===== config.mk =====
export PLATFORM = ihp-sg13g2
export DESIGN_NAME = sprite_blitter
export DESIGN_NICKNAME = d
export VERILOG_FILES = /design/src/rtl/sprite_blitter.sv
export SDC_FILE = /design/constraint.sdc
export NUM_CORES = 1
export LEC_CHECK = 0
export BUFFER_PORTS_ARGS = -buffer_cell sg13g2_buf_2
export CORE_MARGIN = 22
export CORE_UTILIZATION = 49
export DETAILED_ROUTE_END_ITERATION = 6
export PLACE_DENSITY = 0.71
export SYNTH_ARGS = -nofsm -noshare
export SYNTH_HDL_FRONTEND = slang
export SYNTH_SLANG_ARGS = --single-unit

===== constraint.sdc =====
create_clock -name clk -period 2 [get_ports clk]
set_clock_uncertainty 0.15 [all_clocks]
set_input_delay 0.1 -clock clk [delete_from_list [all_inputs] [get_ports clk]]
set_output_delay 0.1 -clock clk [all_outputs]
set_load 0.02 [all_outputs]

===== src/rtl/sprite_blitter.sv =====
// Sprite redraw engine: optionally erases the previous rectangle, then raster-draws
// a SPR_W x SPR_H rectangle one pixel per granted cycle onto a shared VGA writer.
module sprite_blitter #(
  parameter int X_W     = 8,
  parameter int Y_W     = 7,
  parameter int COLOR_W = 3,
  parameter int SPR_W   = 4,
  parameter int SPR_H   = 3
) (
  input  logic               clk,
  input  logic               resetn,
  input  logic               start,
  input  logic [X_W-1:0]     new_x,
  input  logic [Y_W-1:0]     new_y,
  input  logic [COLOR_W-1:0] color_in,
  input  logic               erase_en,
  input  logic               grant,
  output logic               busy,
  output logic               done,
  output logic [X_W-1:0]     x_out,
  output logic [Y_W-1:0]     y_out,
  output logic [COLOR_W-1:0] color_out,
  output logic               writeEn
);

  localparam int CX_W = (SPR_W > 1) ? $clog2(SPR_W) : 1;
  localparam int CY_W = (SPR_H > 1) ? $clog2(SPR_H) : 1;
  localparam logic [CX_W-1:0] CX_LAST = CX_W'(SPR_W - 1);
  localparam logic [CY_W-1:0] CY_LAST = CY_W'(SPR_H - 1);

  typedef enum logic [1:0] {IDLE, ERASE, LOAD, DRAW} state_t;

  state_t             state;
  logic [X_W-1:0]     lat_x, old_x;
  logic [Y_W-1:0]     lat_y, old_y;
  logic [COLOR_W-1:0] lat_color;
  logic               has_old;
  logic [CX_W-1:0]    cx;
  logic [CY_W-1:0]    cy;

  logic               last_px;
  logic [X_W-1:0]     pix_x;
  logic [Y_W-1:0]     pix_y;

  assign busy    = (state != IDLE);
  assign last_px = (cx == CX_LAST) && (cy == CY_LAST);
  // Erase walks the old rectangle, draw walks the new one; coordinates wrap.
  assign pix_x   = ((state == ERASE) ? old_x : lat_x) + X_W'(cx);
  assign pix_y   = ((state == ERASE) ? old_y : lat_y) + Y_W'(cy);

  always_ff @(posedge clk or negedge resetn) begin
    if (!resetn) begin
      state     <= IDLE;
      lat_x     <= '0;
      lat_y     <= '0;
      lat_color <= '0;
      old_x     <= '0;
      old_y     <= '0;
      has_old   <= 1'b0;
      cx        <= '0;
      cy        <= '0;
      x_out     <= '0;
      y_out     <= '0;
      color_out <= '0;
      writeEn   <= 1'b0;
      done      <= 1'b0;
    end else begin
      writeEn <= 1'b0;
      done    <= 1'b0;
      case (state)
        IDLE: begin
          if (start) begin
            lat_x     <= new_x;
            lat_y     <= new_y;
            lat_color <= color_in;
            cx        <= '0;
            cy        <= '0;
            state     <= (erase_en && has_old) ? ERASE : LOAD;
          end
        end
        ERASE, DRAW: begin
          if (grant) begin
            x_out     <= pix_x;
            y_out     <= pix_y;
            color_out <= (state == ERASE) ? '0 : lat_color;
            writeEn   <= 1'b1;
            if (last_px) begin
              cx <= '0;
              cy <= '0;
              if (state == ERASE) begin
                state <= LOAD;
              end else begin
                state   <= IDLE;
                done    <= 1'b1;
                has_old <= 1'b1;
              end
            end else if (cx == CX_LAST) begin
              cx <= '0;
              cy <= cy + CY_W'(1);
            end else begin
              cx <= cx + CX_W'(1);
            end
          end
        end
        LOAD: begin
          old_x <= lat_x;
          old_y <= lat_y;
          cx    <= '0;
          cy    <= '0;
          state <= DRAW;
        end
        default: state <= IDLE;
      endcase
    end
  end

endmodule


===== ihp-sg13g2_excerpts/config.mk =====
# Some lines of ihp-sg13g2/config.mk
# A value set with ?= is a default, which the design's own settings replace.
export DONT_USE_CELLS += \
sg13g2_lgcp_1 \
sg13g2_sighold \
sg13g2_slgcp_1 \
sg13g2_dfrbp_2
export CORE_MARGIN ?= 17.5
export PLACE_DENSITY ?= 0.65
export MIN_ROUTING_LAYER    ?= Metal2
export MAX_ROUTING_LAYER    ?= Metal5

===== ihp-sg13g2_excerpts/tech.lef =====
# Some lines of ihp-sg13g2/lef/sg13g2_tech.lef
LAYER Metal2
  TYPE ROUTING ;
  DIRECTION VERTICAL ;
  PITCH 0.48 ;
  WIDTH 0.20 ;
END Metal2
LAYER Metal3
  TYPE ROUTING ;
  DIRECTION HORIZONTAL ;
  PITCH 0.42 ;
  WIDTH 0.20 ;
END Metal3
LAYER Metal4
  TYPE ROUTING ;
  DIRECTION VERTICAL ;
  PITCH 0.48 ;
  WIDTH 0.20 ;
END Metal4
LAYER Metal5
  TYPE ROUTING ;
  DIRECTION HORIZONTAL ;
  PITCH 0.42 ;
  WIDTH 0.20 ;
END Metal5
# Some lines of ihp-sg13g2/lef/sg13g2_stdcell.lef
SITE CoreSite
  CLASS CORE ;
  SIZE 0.48 BY 3.78 ;
END CoreSite

===== ihp-sg13g2_excerpts/setRC.tcl =====
# Some lines of ihp-sg13g2/setRC.tcl
# Resistance in kohm and capacitance in pF, per um of wire. Final timing uses extracted values instead.
set_layer_rc -layer Metal2 -resistance 2.53519E-03 -capacitance 1.69121E-04
set_layer_rc -layer Metal3 -resistance 1.54329E-03 -capacitance 1.82832E-04
set_layer_rc -layer Metal4 -resistance 6.31424E-04 -capacitance 1.66454E-04
set_layer_rc -layer Metal5 -resistance 6.84051E-04 -capacitance 8.57431E-05
set_wire_rc -signal -resistance 2.07259E-03 -capacitance 1.73072E-04
set_wire_rc -clock -resistance 2.48603E-03 -capacitance 1.44812E-04

===== ihp-sg13g2_excerpts/cells.lib =====
/* Excerpt of the cell library that the flow read, with its values unchanged. It holds, for a
   selection of cell families, the type with the most instances after synthesis (run 1). It also
   covers part of the worst setup path after synthesis (run 1). Some of that path's arcs have their
   delay table, with only the index points near the path's slews and loads. Where several tables fit
   an arc's edges, the slowest sets its delay; tables that set no delay on this path are left out.
   The other tables are samples, cut to their first index points. Other cells, attributes and tables
   are omitted. */
/* ihp-sg13g2/lib/sg13g2_stdcell_typ_1p20V_25C.lib */
library (sg13g2_stdcell_typ_1p20V_25C) {
  delay_model : table_lookup;
  capacitive_load_unit (1,pf);
  leakage_power_unit : "1pW";
  time_unit : "1ns";
  voltage_unit : "1V";
  nom_temperature : 25;
  nom_voltage : 1.2;
  operating_conditions (sg13g2_stdcell_typ_1p20V_25C) {
    process : 1;
    temperature : 25;
    voltage : 1.2;
  }
  lu_table_template (TIMING_DELAY_7x7ds1) {
    variable_1 : input_net_transition;
    variable_2 : total_output_net_capacitance;
  }
  power_lut_template (passive_POWER_7x1ds1) {
    variable_1 : input_transition_time;
  }
  cell (sg13g2_buf_1) {
    area : 7.2576;
    pin (X) {
      direction : "output";
      function : "A";
      timing () {
        related_pin : "A";
        timing_sense : positive_unate;
        timing_type : combinational;
        cell_rise (TIMING_DELAY_7x7ds1) {
          index_1 ("0.0186, 0.0966");
          index_2 ("0.039, 0.0648");
          values ( \
            "0.158891, 0.230819", \
            "0.192875, 0.26469" \
          );
        }
      }
    }
    pin (A) {
      direction : "input";
      capacitance : 0.00226339;
      rise_capacitance : 0.00229273;
      fall_capacitance : 0.00223405;
    }
  }
  cell (sg13g2_dfrbpq_1) {
    area : 48.9888;
    cell_leakage_power : 510.516;
    pin (Q) {
      direction : "output";
      function : "IQ";
      timing () {
        related_pin : "CLK";
        timing_sense : non_unate;
        timing_type : rising_edge;
        cell_rise (TIMING_DELAY_7x7ds1) {
          index_1 ("0.0186, 0.0966");
          index_2 ("0.0234, 0.039");
          values ( \
            "0.221556, 0.264872", \
            "0.259702, 0.303134" \
          );
        }
      }
    }
    pin (CLK) {
      direction : "input";
      capacitance : 0.00276968;
      rise_capacitance : 0.00296935;
      fall_capacitance : 0.00253673;
      internal_power () {
        rise_power (passive_POWER_7x1ds1) {
          index_1 ("0.0186, 0.0966, 0.174");
          values ( \
            "0.0110468, 0.0106605, 0.0106869" \
          );
        }
      }
    }
    pin (D) {
      direction : "input";
      capacitance : 0.00141962;
      rise_capacitance : 0.00140953;
      fall_capacitance : 0.00142972;
    }
    pin (RESET_B) {
      direction : "input";
      capacitance : 0.00508666;
      rise_capacitance : 0.00509659;
      fall_capacitance : 0.00507838;
    }
    ff (IQ,IQN) {
      clear : "RESET_B'";
      clocked_on : "CLK";
      next_state : "D";
    }
  }
  cell (sg13g2_mux2_1) {
    area : 18.144;
    cell_leakage_power : 246.339;
    pin (X) {
      direction : "output";
      function : "(!S*A0)+(S*A1)";
      timing () {
        related_pin : "S";
        timing_sense : negative_unate;
        timing_type : combinational;
        when : "(A0 * !A1)";
        cell_fall (TIMING_DELAY_7x7ds1) {
          index_1 ("0.174, 0.3294, 0.6408");
          index_2 ("0.001, 0.0234");
          values ( \
            "0.193266, 0.259153", \
            "0.223782, 0.289763", \
            "0.268417, 0.334422" \
          );
        }
      }
    }
    pin (A0) {
      direction : "input";
      capacitance : 0.00278055;
      rise_capacitance : 0.00282301;
      fall_capacitance : 0.00273808;
    }
    pin (A1) {
      direction : "input";
      capacitance : 0.00288461;
      rise_capacitance : 0.0029269;
      fall_capacitance : 0.00284232;
    }
    pin (S) {
      direction : "input";
      capacitance : 0.00505031;
      rise_capacitance : 0.00509659;
      fall_capacitance : 0.00500403;
    }
  }
  cell (sg13g2_nand2_1) {
    area : 7.2576;
    cell_leakage_power : 81.2456;
    pin (Y) {
      direction : "output";
      function : "!(A*B)";
    }
    pin (A) {
      direction : "input";
      capacitance : 0.00288593;
      rise_capacitance : 0.00292764;
      fall_capacitance : 0.00284422;
    }
    pin (B) {
      direction : "input";
      capacitance : 0.00297812;
      rise_capacitance : 0.00309603;
      fall_capacitance : 0.0028602;
    }
  }
  cell (sg13g2_nand4_1) {
    area : 10.8864;
    pin (Y) {
      direction : "output";
      function : "!(A*B*C*D)";
      timing () {
        related_pin : "C";
        timing_sense : negative_unate;
        timing_type : combinational;
        cell_rise (TIMING_DELAY_7x7ds1) {
          index_1 ("0.0186, 0.0966, 0.174");
          index_2 ("0.001, 0.0234");
          values ( \
            "0.0334166, 0.0978735", \
            "0.06469, 0.141592", \
            "0.0828102, 0.177369" \
          );
        }
      }
    }
    pin (A) {
      direction : "input";
      capacitance : 0.00287103;
      rise_capacitance : 0.00290247;
      fall_capacitance : 0.00283958;
    }
    pin (B) {
      direction : "input";
      capacitance : 0.00301034;
      rise_capacitance : 0.00310698;
      fall_capacitance : 0.00291369;
    }
    pin (C) {
      direction : "input";
      capacitance : 0.00302907;
      rise_capacitance : 0.00313842;
      fall_capacitance : 0.00291972;
    }
    pin (D) {
      direction : "input";
      capacitance : 0.00299934;
      rise_capacitance : 0.00312127;
      fall_capacitance : 0.00287742;
    }
  }
  cell (sg13g2_nor3_1) {
    area : 9.072;
    pin (Y) {
      direction : "output";
      function : "!(A+B+C)";
      timing () {
        related_pin : "B";
        timing_sense : negative_unate;
        timing_type : combinational;
        cell_rise (TIMING_DELAY_7x7ds1) {
          index_1 ("0.0186, 0.0966");
          index_2 ("0.001, 0.0234, 0.039");
          values ( \
            "0.0713288, 0.270165, 0.406929", \
            "0.0964829, 0.298894, 0.436026" \
          );
        }
      }
    }
    pin (A) {
      direction : "input";
      capacitance : 0.00301098;
      rise_capacitance : 0.00297013;
      fall_capacitance : 0.00305182;
    }
    pin (B) {
      direction : "input";
      capacitance : 0.00302226;
      rise_capacitance : 0.00301265;
      fall_capacitance : 0.00303188;
    }
    pin (C) {
      direction : "input";
      capacitance : 0.00289876;
      rise_capacitance : 0.00297618;
      fall_capacitance : 0.00282134;
    }
  }
  cell (sg13g2_o21ai_1) {
    area : 9.072;
    cell_leakage_power : 126.64;
    pin (Y) {
      direction : "output";
      function : "!((A1+A2)*B1)";
    }
    pin (A1) {
      direction : "input";
      capacitance : 0.00337155;
      rise_capacitance : 0.00346418;
      fall_capacitance : 0.00327892;
    }
    pin (A2) {
      direction : "input";
      capacitance : 0.0033406;
      rise_capacitance : 0.00352754;
      fall_capacitance : 0.00315366;
    }
    pin (B1) {
      direction : "input";
      capacitance : 0.00320963;
      rise_capacitance : 0.00329962;
      fall_capacitance : 0.00311964;
    }
  }
}

=== Cells and area after synthesis (run 1), for the excerpt's cell types ===
{| class="wikitable"
|+ Instances and area
! library cell !! count !! total area (µm²)
|-
| dfrbpq_1 || 60 || 2,939.3
|-
| nand2_1 || 48 || 348.4
|-
| mux2_1 || 44 || 798.3
|-
| o21ai_1 || 25 || 226.8
|-
| buf_1 || 13 || 94.3
|-
| nand4_1 || 1 || 10.9
|-
| nor3_1 || 1 || 9.1
|-
| other types (20) || 108 || 1,061.4
|-
| total || 300 || 5,488.6
|}

=== Worst setup path after synthesis (run 1), arc by arc ===
OpenSTA, ideal clock, no wires.

* Path kind: register to register
* Clock arrival at the launching flip-flop: 0.0000 ns

{| class="wikitable"
|+ Arc by arc
! library cell !! pins !! transitions !! slew at the input (ns) !! fanout !! output load (pF) !! arc delay (ns)
|-
| dfrbpq_1 || CLK->Q || rise->rise || 0.0000 || 9 || 0.0248 || 0.2164
|-
| nand2b_2 || A_N->Y || rise->rise || 0.1087 || 3 || 0.0140 || 0.1312
|-
| buf_4 || A->X || rise->rise || 0.0487 || 10 || 0.0402 || 0.1191
|-
| buf_1 || A->X || rise->rise || 0.0572 || 10 || 0.0470 || 0.1979
|-
| mux2_1 || S->X || rise->fall || 0.1988 || 3 || 0.0088 || 0.2211
|-
| nor3_1 || B->Y || fall->rise || 0.0518 || 1 || 0.0031 || 0.1008
|-
| nand3_1 || C->Y || rise->fall || 0.0822 || 1 || 0.0029 || 0.0901
|-
| nand4_1 || C->Y || fall->rise || 0.0843 || 1 || 0.0014 || 0.0611
|}

* Data arrival time: 1.1376 ns
* Data required time: 1.7276 ns
* Path slack: 0.5900 ns

==> flow_summary.ini, run 1 <==
[drt]
wl_per_cell_microns = 23.6
drtIter0Drc = 156
drc = 0
vias_per_cell = 6.01
num_vias = 2399
drtAntennaViolNets = 0
drt-total-wl_microns = 9400
first_pass_iters = 4

[clocking]
cts_hold_buf = 23
numCtsBuffers = 17
post-cts-setup-buffers = 0
path_clk_slew_ps = 30
cts_max_level = 4
cts_sinks = 60
root_buffer = buf_4
cts_tree = done
cts.path.max_buffers = 2
clkLatencyLatePin_ps = 330
cts_resized = 0

[critical_path]
cpLargestDelayFamily = buffers and inverters
regToRegStartpoint = state[0]$_DFFE_PN0P_
path_cells = buf_1 -> nand2_1 -> o21ai_1 -> nand3_1 -> o21ai_1 -> dlygate4sd3_1 -> a21oi_1
max_stage_delay_ps = 400
crit_buf_inv = 2
rr_endpoint = state[0]$_DFFE_PN0P_
reg2reg_depth = 7
startpoint_type = register
cp_slowest_cell = dlygate4sd3_1
reg2reg_slack_ps = 260
worstSetupPathType = reg -> reg
cp_max_fo = 8
crit_path_frequent_cell = o21ai_1
worst_ep_arrival_time_ps = 1800
end_kind = register
required_ps = 2060

[floorplanning]
die_w_microns = 150
die_h_microns = 150
nWellTaps = 0
start_util_pct = 50.9
num_rows = 27
die_area_sq_um = 22500
io_pins = 44
core_area_sq_um = 10800

[finish]
nFillCells = 541
regArea_sq_um = 2940
post-route-util_pct = 62.6
area_delta_synth_final_pct = 23.0
fin_area_sq_um = 6750
multi_input_area_sq_um = 2340
layout-drive-gt1-share_pct = 16.3
final_common_cell = dfrbpq_1
n_antenna_cell = 0
layout.nets = 420
final_cell_mix = dfrbpq_1 (60), nand2_1 (48), buf_2 (46)
stdcell_count = 399

[global_route]
grt.overflow.total = 0
grt_max_degree = 17
grt_pass1_vias = 2511
track_usage_pct = 6.23
antenna_found_initial = 0
grt_pass1_wl_microns = 15300

[yosys]
synth_warnings = 1
synth_cell_type_count = 27
syn-num-nets = 323
synth_area_per_cell_sq_um = 18.3
ys_seq_area_share_pct = 53.6
syn_inst = 300
synth_seq_cells = 60
syn-cell-area_sq_um = 5490

[power_and_ir_drop]
power_density_nw_per_um2 = 608
irDropWorstVdd_v = 0.00668
p_leak_nw = 297
total_power_mw = 4.11

[flow_run]
drv_cap = 0

[place]
dpl_cell_area_sq_um = 5960
place_inst = 355
portBuffers = 43
place_congestion = 0.491
dpl_worst_slack_ps = 291
dpl.hpwl_microns = 7180

[sta]
period_share_pct = 87.2
setup_tns_ps = 0
worstMarginPinSlew_ps = 372
setup-violations-final = 0
fin_crit_ps = 1740
hold_viol = 0
slew_violations = 0
rsz0062_at_grt = false
layout_setup_ws_ps = 255
drv_fanout = 1
fin_hold_ws_ps = 131
fmax_ghz = 0.573
relSlewSlack_pct = 85.1

[status]
violations = max-fanout violations
status = finished with violations

[worst_hold_path]
hold_path_startpoint = y_out[1]$_DFFE_PN0P_
hold_class = reg -> reg
holdPathEnd = y_out[1]$_DFFE_PN0P_
hold_depth = 2
-- synth_stat cells --
master,number,share of area [%]
mux2_1,44,15
mux2_2,1,0.36
and3_1,1,0.23
nor2b_1,4,0.66
nand2b_2,1,0.26
buf_2,1,0.17
nand3_1,24,4.0
or4_1,2,0.53
nand4_1,1,0.20
dfrbpq_1,60,54
or2_1,2,0.33
nor2_1,11,1.5
nand2b_1,1,0.17
nand2_1,48,6.3
and2_1,6,0.99
buf_1,13,1.7
nand3b_1,1,0.23
a221oi_1,6,1.6
nor4_1,2,0.40
and4_1,2,0.53
a21oi_1,7,1.2
buf_4,1,0.26
nor3_1,1,0.17
inv_1,17,1.7
a21o_1,12,2.8
xnor2_1,6,1.6
o21ai_1,25,4.1
-- worst max path at each step --
stage	cells past startpoint	to	slack, ps	from
detailed placement	7	x_out[7]$_DFFE_PN0P_	290	state[0]$_DFFE_PN0P_
finish	7	state[0]$_DFFE_PN0P_	260	state[0]$_DFFE_PN0P_
global route	7	state[0]$_DFFE_PN0P_	110	state[0]$_DFFE_PN0P_
floorplan	7	x_out[7]$_DFFE_PN0P_	590	state[1]$_DFFE_PN0P_
CTS	7	x_out[7]$_DFFE_PN0P_	300	state[0]$_DFFE_PN0P_
global placement	7	x_out[7]$_DFFE_PN0P_	360	state[0]$_DFFE_PN0P_
-- power breakdown --
part	switching (mW)	internal, mW	total, mW
combinational	0.501	0.464	0.965
sequential	0.142	2.06	2.20
clock	0.335	0.607	0.942
-- logic make-up (layout without fill, tap and decap cells) --
| family | after synthesis | count (layout) | synth area share, % |
|---|---|---|---|
| AOI/OAI and AO/OA | 50 | 50 | 9.65 |
| xor gates and xnor gates | 6 | 6 | 1.59 |
| buffers and inverters | 32 | 131 | 3.83 |
| DFF | 60 | 60 | 53.6 |
| muxes | 45 | 45 | 14.9 |
| and+or+nand+nor | 107 | 107 | 16.5 |
-- area by class of cell --
| type | count | area share (%) |
|---|---|---|
| Multi-Input combinational cell | 208 | 34.6 |
| Sequential cell | 60 | 43.5 |
| Clock buffer | 17 | 5.80 |
| Timing Repair Buffer | 93 | 14.3 |
| Inverter | 17 | 1.37 |
| Clock inverter | 4 | 0.322 |
-- metal layers --
metal | wire (microns) | share of wire, % | track usage (%)
Metal5 | 0 | 0 | 0
Metal4 | 193 | 2.1 | 0.0844
Metal3 | 4380 | 47 | 10.0
Metal2 | 4830 | 51 | 15.5
-- state kept, by name, indices dropped and copies added (netlist names) --
signal	count
lat_x	8
old_x	8
x_out	8
lat_y	7
old_y	7
y_out	7
color_out	3
lat_color	3
cx	2
cy	2
state	2
done	1
has_old	1
writeEn	1
-- worst min-delay path, cell delays in order, from the launching register on --
cell and delay [ps]:
dfrbpq_1 180, nand2_1 40, o21ai_1 40
Note: power is estimated with default switching activity, not from simulation.
==> run 2: changes to the inputs <==
Settings changed: CORE_ASPECT_RATIO set to 2, CTS_CLUSTER_SIZE set to 4, MAX_ROUTING_LAYER set to Metal4.
==> run 2 against run 1 <==
Compared with the run above: the flow still finishes with violations (max-fanout violations); via count grew 1.3%; non-clock buffer count rose by 4; die area grew 2.5%; hold slack lost 2.8 ps; first-iteration DRC count decreased by 40%; global-route usage increased by 2.3 points; combinational power is 1% higher; power grew 17%.
==> flow_summary.ini, run 2 (synthesis gave the netlist of run 1 again) <==
[critical_path]
required_ps = 2010
path_cells = nor2b_1 -> nand3_1 -> a221oi_1 -> a21o_1 -> nand4_1
rr_endpoint = x_out[7]$_DFFE_PN0P_
cp_slowest_cell = a221oi_1
critPathLaunch = state[0]$_DFFE_PN0P_
cp_max_fo = 7
startpoint_type = register
worst_ep_arrival_time_ps = 1590
reg2reg_depth = 5
crit_buf_inv = 0
cp.depth = 5
regToRegStartpoint = state[0]$_DFFE_PN0P_
worstSetupPathType = reg -> reg
reg2reg_slack_ps = 420
end_kind = register
max_stage_delay_ps = 340
cpLargestDelayFamily = compound AO/OA/AOI/OAI gates
crit_path_end = x_out[7]$_DFFE_PN0P_

[floorplanning]
start_util_pct = 50.0
num_rows = 39
core_area_sq_um = 11000
io_pins = 44
die_h_microns = 194
die_w_microns = 119
die_area_sq_um = 23000
nWellTaps = 0

[power_and_ir_drop]
power_density_nw_per_um2 = 672
p_int_mw = 3.74
switchingPower_mw = 1.07
pwr-share-comb_pct = 20.3
seqPwrFrac_pct = 45.8
clock_power_share_pct = 33.9
irDropWorstVdd_v = 0.00503
sw_frac_of_total_pct = 22.3
p_leak_nw = 297
total_power_mw = 4.81

[drt]
drtIter0Drc = 94
wl_per_cell_microns = 23.5
vias_per_cell = 6.03
num_vias = 2429
top_layer = Metal4
drtAntennaViolNets = 0
drc = 0
metal2_length_microns = 5470
wl_metal3_microns = 3660
first_pass_iters = 4
drt-total-wl_microns = 9460
wl_metal4_microns = 325

[sta]
drv_fanout = 1
hold_viol = 0
fin_crit_ps = 1580
period_share_pct = 78.9
worstMarginPinSlew_ps = 508
relSlewSlack_pct = 79.7
rsz0062_at_grt = false
fmax_ghz = 0.634
slew_violations = 0
setup-violations-final = 0
setup_tns_ps = 0

[finish]
reg_top3 = lat_x x8, old_x x8, x_out x8
stdcell_count = 403
n_antenna_cell = 0
layout.nets = 424
area_delta_synth_final_pct = 30.4
layout-drive-gt1-share_pct = 15.9
final_cell_mix = dfrbpq_1 (60), nand2_1 (48), mux2_1 (44)
final_common_cell = dfrbpq_1

[global_route]
grt.overflow.total = 0
grt_pass1_wl_microns = 15100
grt_pass1_vias = 2452
antenna_found_initial = 0
grt_max_degree = 17
track_usage_pct = 8.56

[place]
portBuffers = 43
place_congestion = 0.606
dpl.hpwl_microns = 7150
place_inst = 359

[clocking]
numCtsBuffers = 17
cts.path.max_buffers = 2
path_clk_slew_ps = 30
cts_sinks = 60
cts_tree = done
clkLatencyLatePin_ps = 290
cts_max_level = 4
root_buffer = buf_8

[status]
violations = max-fanout violations
status = finished with violations

[worst_hold_path]
hold_class = reg -> reg

[flow_run]
drv_cap = 0
==> run 2: cell types whose count changed in the layout (fill, tap and decap cells not counted) <==
cell and change:
buf_2 -3, buf_16 +16, buf_8 -14, buf_1 +5
==> run 2: layout make-up <==
type / instances / area (sq um)
Timing Repair Buffer: 97 / 1010
Clock inverter: 4 / 21.8
Clock buffer: 17 / 749
Inverter: 17 / 92.5
Multi-Input combinational cell: 208 / 2340
Fill cell: 526 / 3810
Sequential cell: 60 / 2940
==> run 2: per-layer routing <==
| metal | track usage [%] | up-vias |
|---|---|---|
| Metal1 | - | 1293 |
| Metal2 | 17.4 | 1075 |
| Metal3 | 8.34 | 61 |
| Metal4 | 0 | 0 |
| Metal5 | - | - |
==> run 2: how the worst min path moves through the flow <==
stage,cells after the start,end,slack (ps),startpoint
floorplan,0,color_out[0]$_DFFE_PN0P_,50,resetn
global placement,2,x_out[1]$_DFFE_PN0P_,120,x_out[1]$_DFFE_PN0P_
detailed placement,2,y_out[3]$_DFFE_PN0P_,130,y_out[3]$_DFFE_PN0P_
CTS,2,y_out[3]$_DFFE_PN0P_,130,y_out[3]$_DFFE_PN0P_
global route,2,x_out[3]$_DFFE_PN0P_,150,x_out[3]$_DFFE_PN0P_
finish,2,y_out[3]$_DFFE_PN0P_,130,y_out[3]$_DFFE_PN0P_
==> run 2: worst register-to-register path, stage delays in order (launching register included) <==
cell	delay, ps
dfrbpq_1	230
nor2b_1	300
nand3_1	140
a221oi_1	340
a21o_1	200
nand4_1	90
==> run 2: through the flow <==
stage | setup slack (ps) | util (%) | area [sq um] | hold slack (ps)
after global routing | 257 | 65.2 | 7160 | 155
final | 423 | 65.2 | 7160 | 128
after floorplan | 590 | - | 5490 | 47.0
after detailed placement | 416 | 54.8 | 6010 | 125
after CTS | 405 | 65.2 | 7160 | 133
after global placement | 454 | 54.8 | 6010 | 121
==> run 2: timing repair <==
item | CTS | global route
hold buffers | 23 | 0
endpoints found under the hold margin | 23 | 0
resized for setup | 0 | 0
setup buffers | 0 | 0
==> run 2: power groups by stage <==
stage | logic, mW | registers (mW) | clock network (mW)
floorplan | 0.610 | 2.25 | 0
global placement | 0.927 | 2.21 | 0
detailed placement | 0.949 | 2.22 | 0
CTS | 0.986 | 2.21 | 1.65
global route | 1.07 | 2.23 | 1.70
finish | 0.978 | 2.20 | 1.63
==> run 3: changes to the inputs <==
Settings changed: PLACE_DENSITY 0.71 to 0.74.
Clock period 2 ns to 1.3 ns, I/O delays scaled along.
==> run 3 against run 2 <==
Compared with the run above: the run ends with max-fanout violations, negative setup slack unresolved; power increased by 64%; sequential share of layout area decreased by 2.8 points; first-iteration DRC count increased by 34%; core utilization increased by 4.9 points; sequential power increased by 54%; routed wire length increased by 13%; maximum frequency increased by 18%; clock power increased by 62%; die area unchanged; hold slack got worse by 0.87 ps; non-clock buffer count increased by 40; flip-flop and latch count unchanged; critical endpoint is now x_out[4]$_DFFE_PN0P_; largest cell class unchanged.
==> flow_summary.ini, run 3 (synthesis gave the netlist of run 1 again) <==
[finish]
multi_input_area_sq_um = 2360
fin_area_sq_um = 7690
final_common_cell = buf_2
n_antenna_cell = 0
regArea_sq_um = 2940
nFillCells = 507
layout.nets = 464
layout-drive-gt1-share_pct = 21.8
final_cell_mix = buf_2 (60), dfrbpq_1 (58), buf_1 (55)
area_delta_synth_final_pct = 40.1
reg_top3 = lat_x x8, old_x x8, x_out x8

[sta]
fin_crit_ps = 1340
slew_violations = 0
layout_setup_ws_ps = -40.5
rsz0062_at_grt = true
drv_fanout = 1
setup-violations-final = 10
worstMarginPinSlew_ps = 214
relSlewSlack_pct = 91.5
period_share_pct = 103
fmax_ghz = 0.746
hold_viol = 0

[drt]
vias_per_cell = 5.82
wl_metal3_microns = 3850
first_pass_iters = 4
wl_per_cell_microns = 23.6
drtIter0Drc = 126
drc = 0
metal2_length_microns = 6060
num_vias = 2642
drtAntennaViolNets = 0
drt-total-wl_microns = 10700
wl_metal4_microns = 820

[critical_path]
worst_ep_arrival_time_ps = 1360
crit_path_end = x_out[4]$_DFFE_PN0P_
path_cells = nand2b_2 -> buf_8 -> mux2_1 -> buf_2 -> a221oi_1 -> a21o_1 -> nand3_1
max_stage_delay_ps = 180
startpoint_type = register
reg2reg_depth = 7
critPathLaunch = state[1]$_DFFE_PN0P_
reg2reg_slack_ps = -40
required_ps = 1320
regToRegStartpoint = state[1]$_DFFE_PN0P_
end_kind = register
worstSetupPathType = reg -> reg
cp_max_fo = 7
cp_slowest_cell = dfrbpq_2
rr_endpoint = x_out[4]$_DFFE_PN0P_

[worst_hold_path]
hold_class = reg -> reg

[floorplanning]
die_h_microns = 194
core_area_sq_um = 11000
start_util_pct = 50.0
nWellTaps = 0
die_area_sq_um = 23000
num_rows = 39
die_w_microns = 119
io_pins = 44

[global_route]
antenna_found_initial = 0
grt_max_degree = 17
grt_pass1_wl_microns = 16900
grt_pass1_vias = 2619
grt.overflow.total = 0
track_usage_pct = 9.55

[place]
dpl.hpwl_microns = 7530
portBuffers = 43
dpl_cell_area_sq_um = 6280
place_congestion = 0.606

[clocking]
cts.path.max_buffers = 2
root_buffer = buf_8
cts_max_level = 4
clkLatencyLatePin_ps = 290
numCtsBuffers = 17
path_clk_slew_ps = 30
cts_tree = done
cts_sinks = 60

[status]
status = finished with violations
violations = max-fanout violations, negative setup slack

[power_and_ir_drop]
p_leak_nw = 270
power_density_nw_per_um2 = 1030
total_power_mw = 7.90
irDropWorstVdd_v = 0.0402

[flow_run]
drv_cap = 0
run 3: changes by cell type in the layout (fill, tap and decap cells not counted), sizes merged:
cell,previous run,this run
buf,91,143
dlygate4sd3,23,22
run 3: stage by stage:
stage	hold WS, ps	utilization [%]	setup TNS (ps)	cells	setup slack (ps)
floorplan	12.0	-	-27.3	300	-22.6
global placement	107	57.3	-68.1	389	-20.5
detailed placement	108	57.3	-300	389	-65.7
CTS	133	68.9	-62.4	447	-25.2
global route	144	70.1	-1260	454	-150
finish	127	70.1	-257	454	-40.5
run 3: worst min-delay path by stage:
stage | endpoint | startpoint | slack (ps) | depth (start not counted)
6_report | x_out[1]$_DFFE_PN0P_ | x_out[1]$_DFFE_PN0P_ | 130 | 2
3_3_place_gp | lat_y[3]$_DFFE_PN0P_ | new_y[3] | 110 | 2
5_1_grt | x_out[0]$_DFFE_PN0P_ | x_out[0]$_DFFE_PN0P_ | 140 | 2
2_1_floorplan | color_out[0]$_DFFE_PN0P_ | resetn | 10 | 0
3_5_place_dp | lat_x[0]$_DFFE_PN0P_ | new_x[0] | 110 | 2
4_1_cts | x_out[1]$_DFFE_PN0P_ | x_out[1]$_DFFE_PN0P_ | 130 | 2
run 3: timing repair:
item	4_1_cts	5_1_grt
hold buffers	22	0
gates resized for setup	9	17
pin swaps	4	12
endpoints found under the hold margin	27	0
setup buffers	4	7
cloned	0	0
endpoints found under the setup margin	14	43
run 3: critical path, delay by kind of cell, from the launching register on:
family / cells / cell delay (ps)
AO/OA/AOI/OAI: 2 / 310
AND/OR/NAND/NOR: 2 / 230
buffers and inverters: 2 / 210
flip-flops: 1 / 180
multiplexers: 1 / 140
run 3: cell type report:
class                           instances  share of cell area [%]
Clock buffer                           28                    10.8
Sequential cell                        60                    38.3
Inverter                               17                    1.23
Timing Repair Buffer                  137                    18.8
Multi-Input combinational cell        208                    30.6
Clock inverter                          4                   0.283
run 3: where the power goes:
group          switching, mW  internal, mW  total [mW]
Combinational          0.893         0.973        1.87
Clock                  0.700          1.94        2.64
Sequential             0.217          3.17        3.39
run 3: metal layers:
metal	global-route usage [%]	part of all wire, %	vias up
Metal1	-	-	1389
Metal2	20.3	56	1138
Metal3	8.49	36	115
Metal4	0.211	7.6	0
Metal5	-	0	-
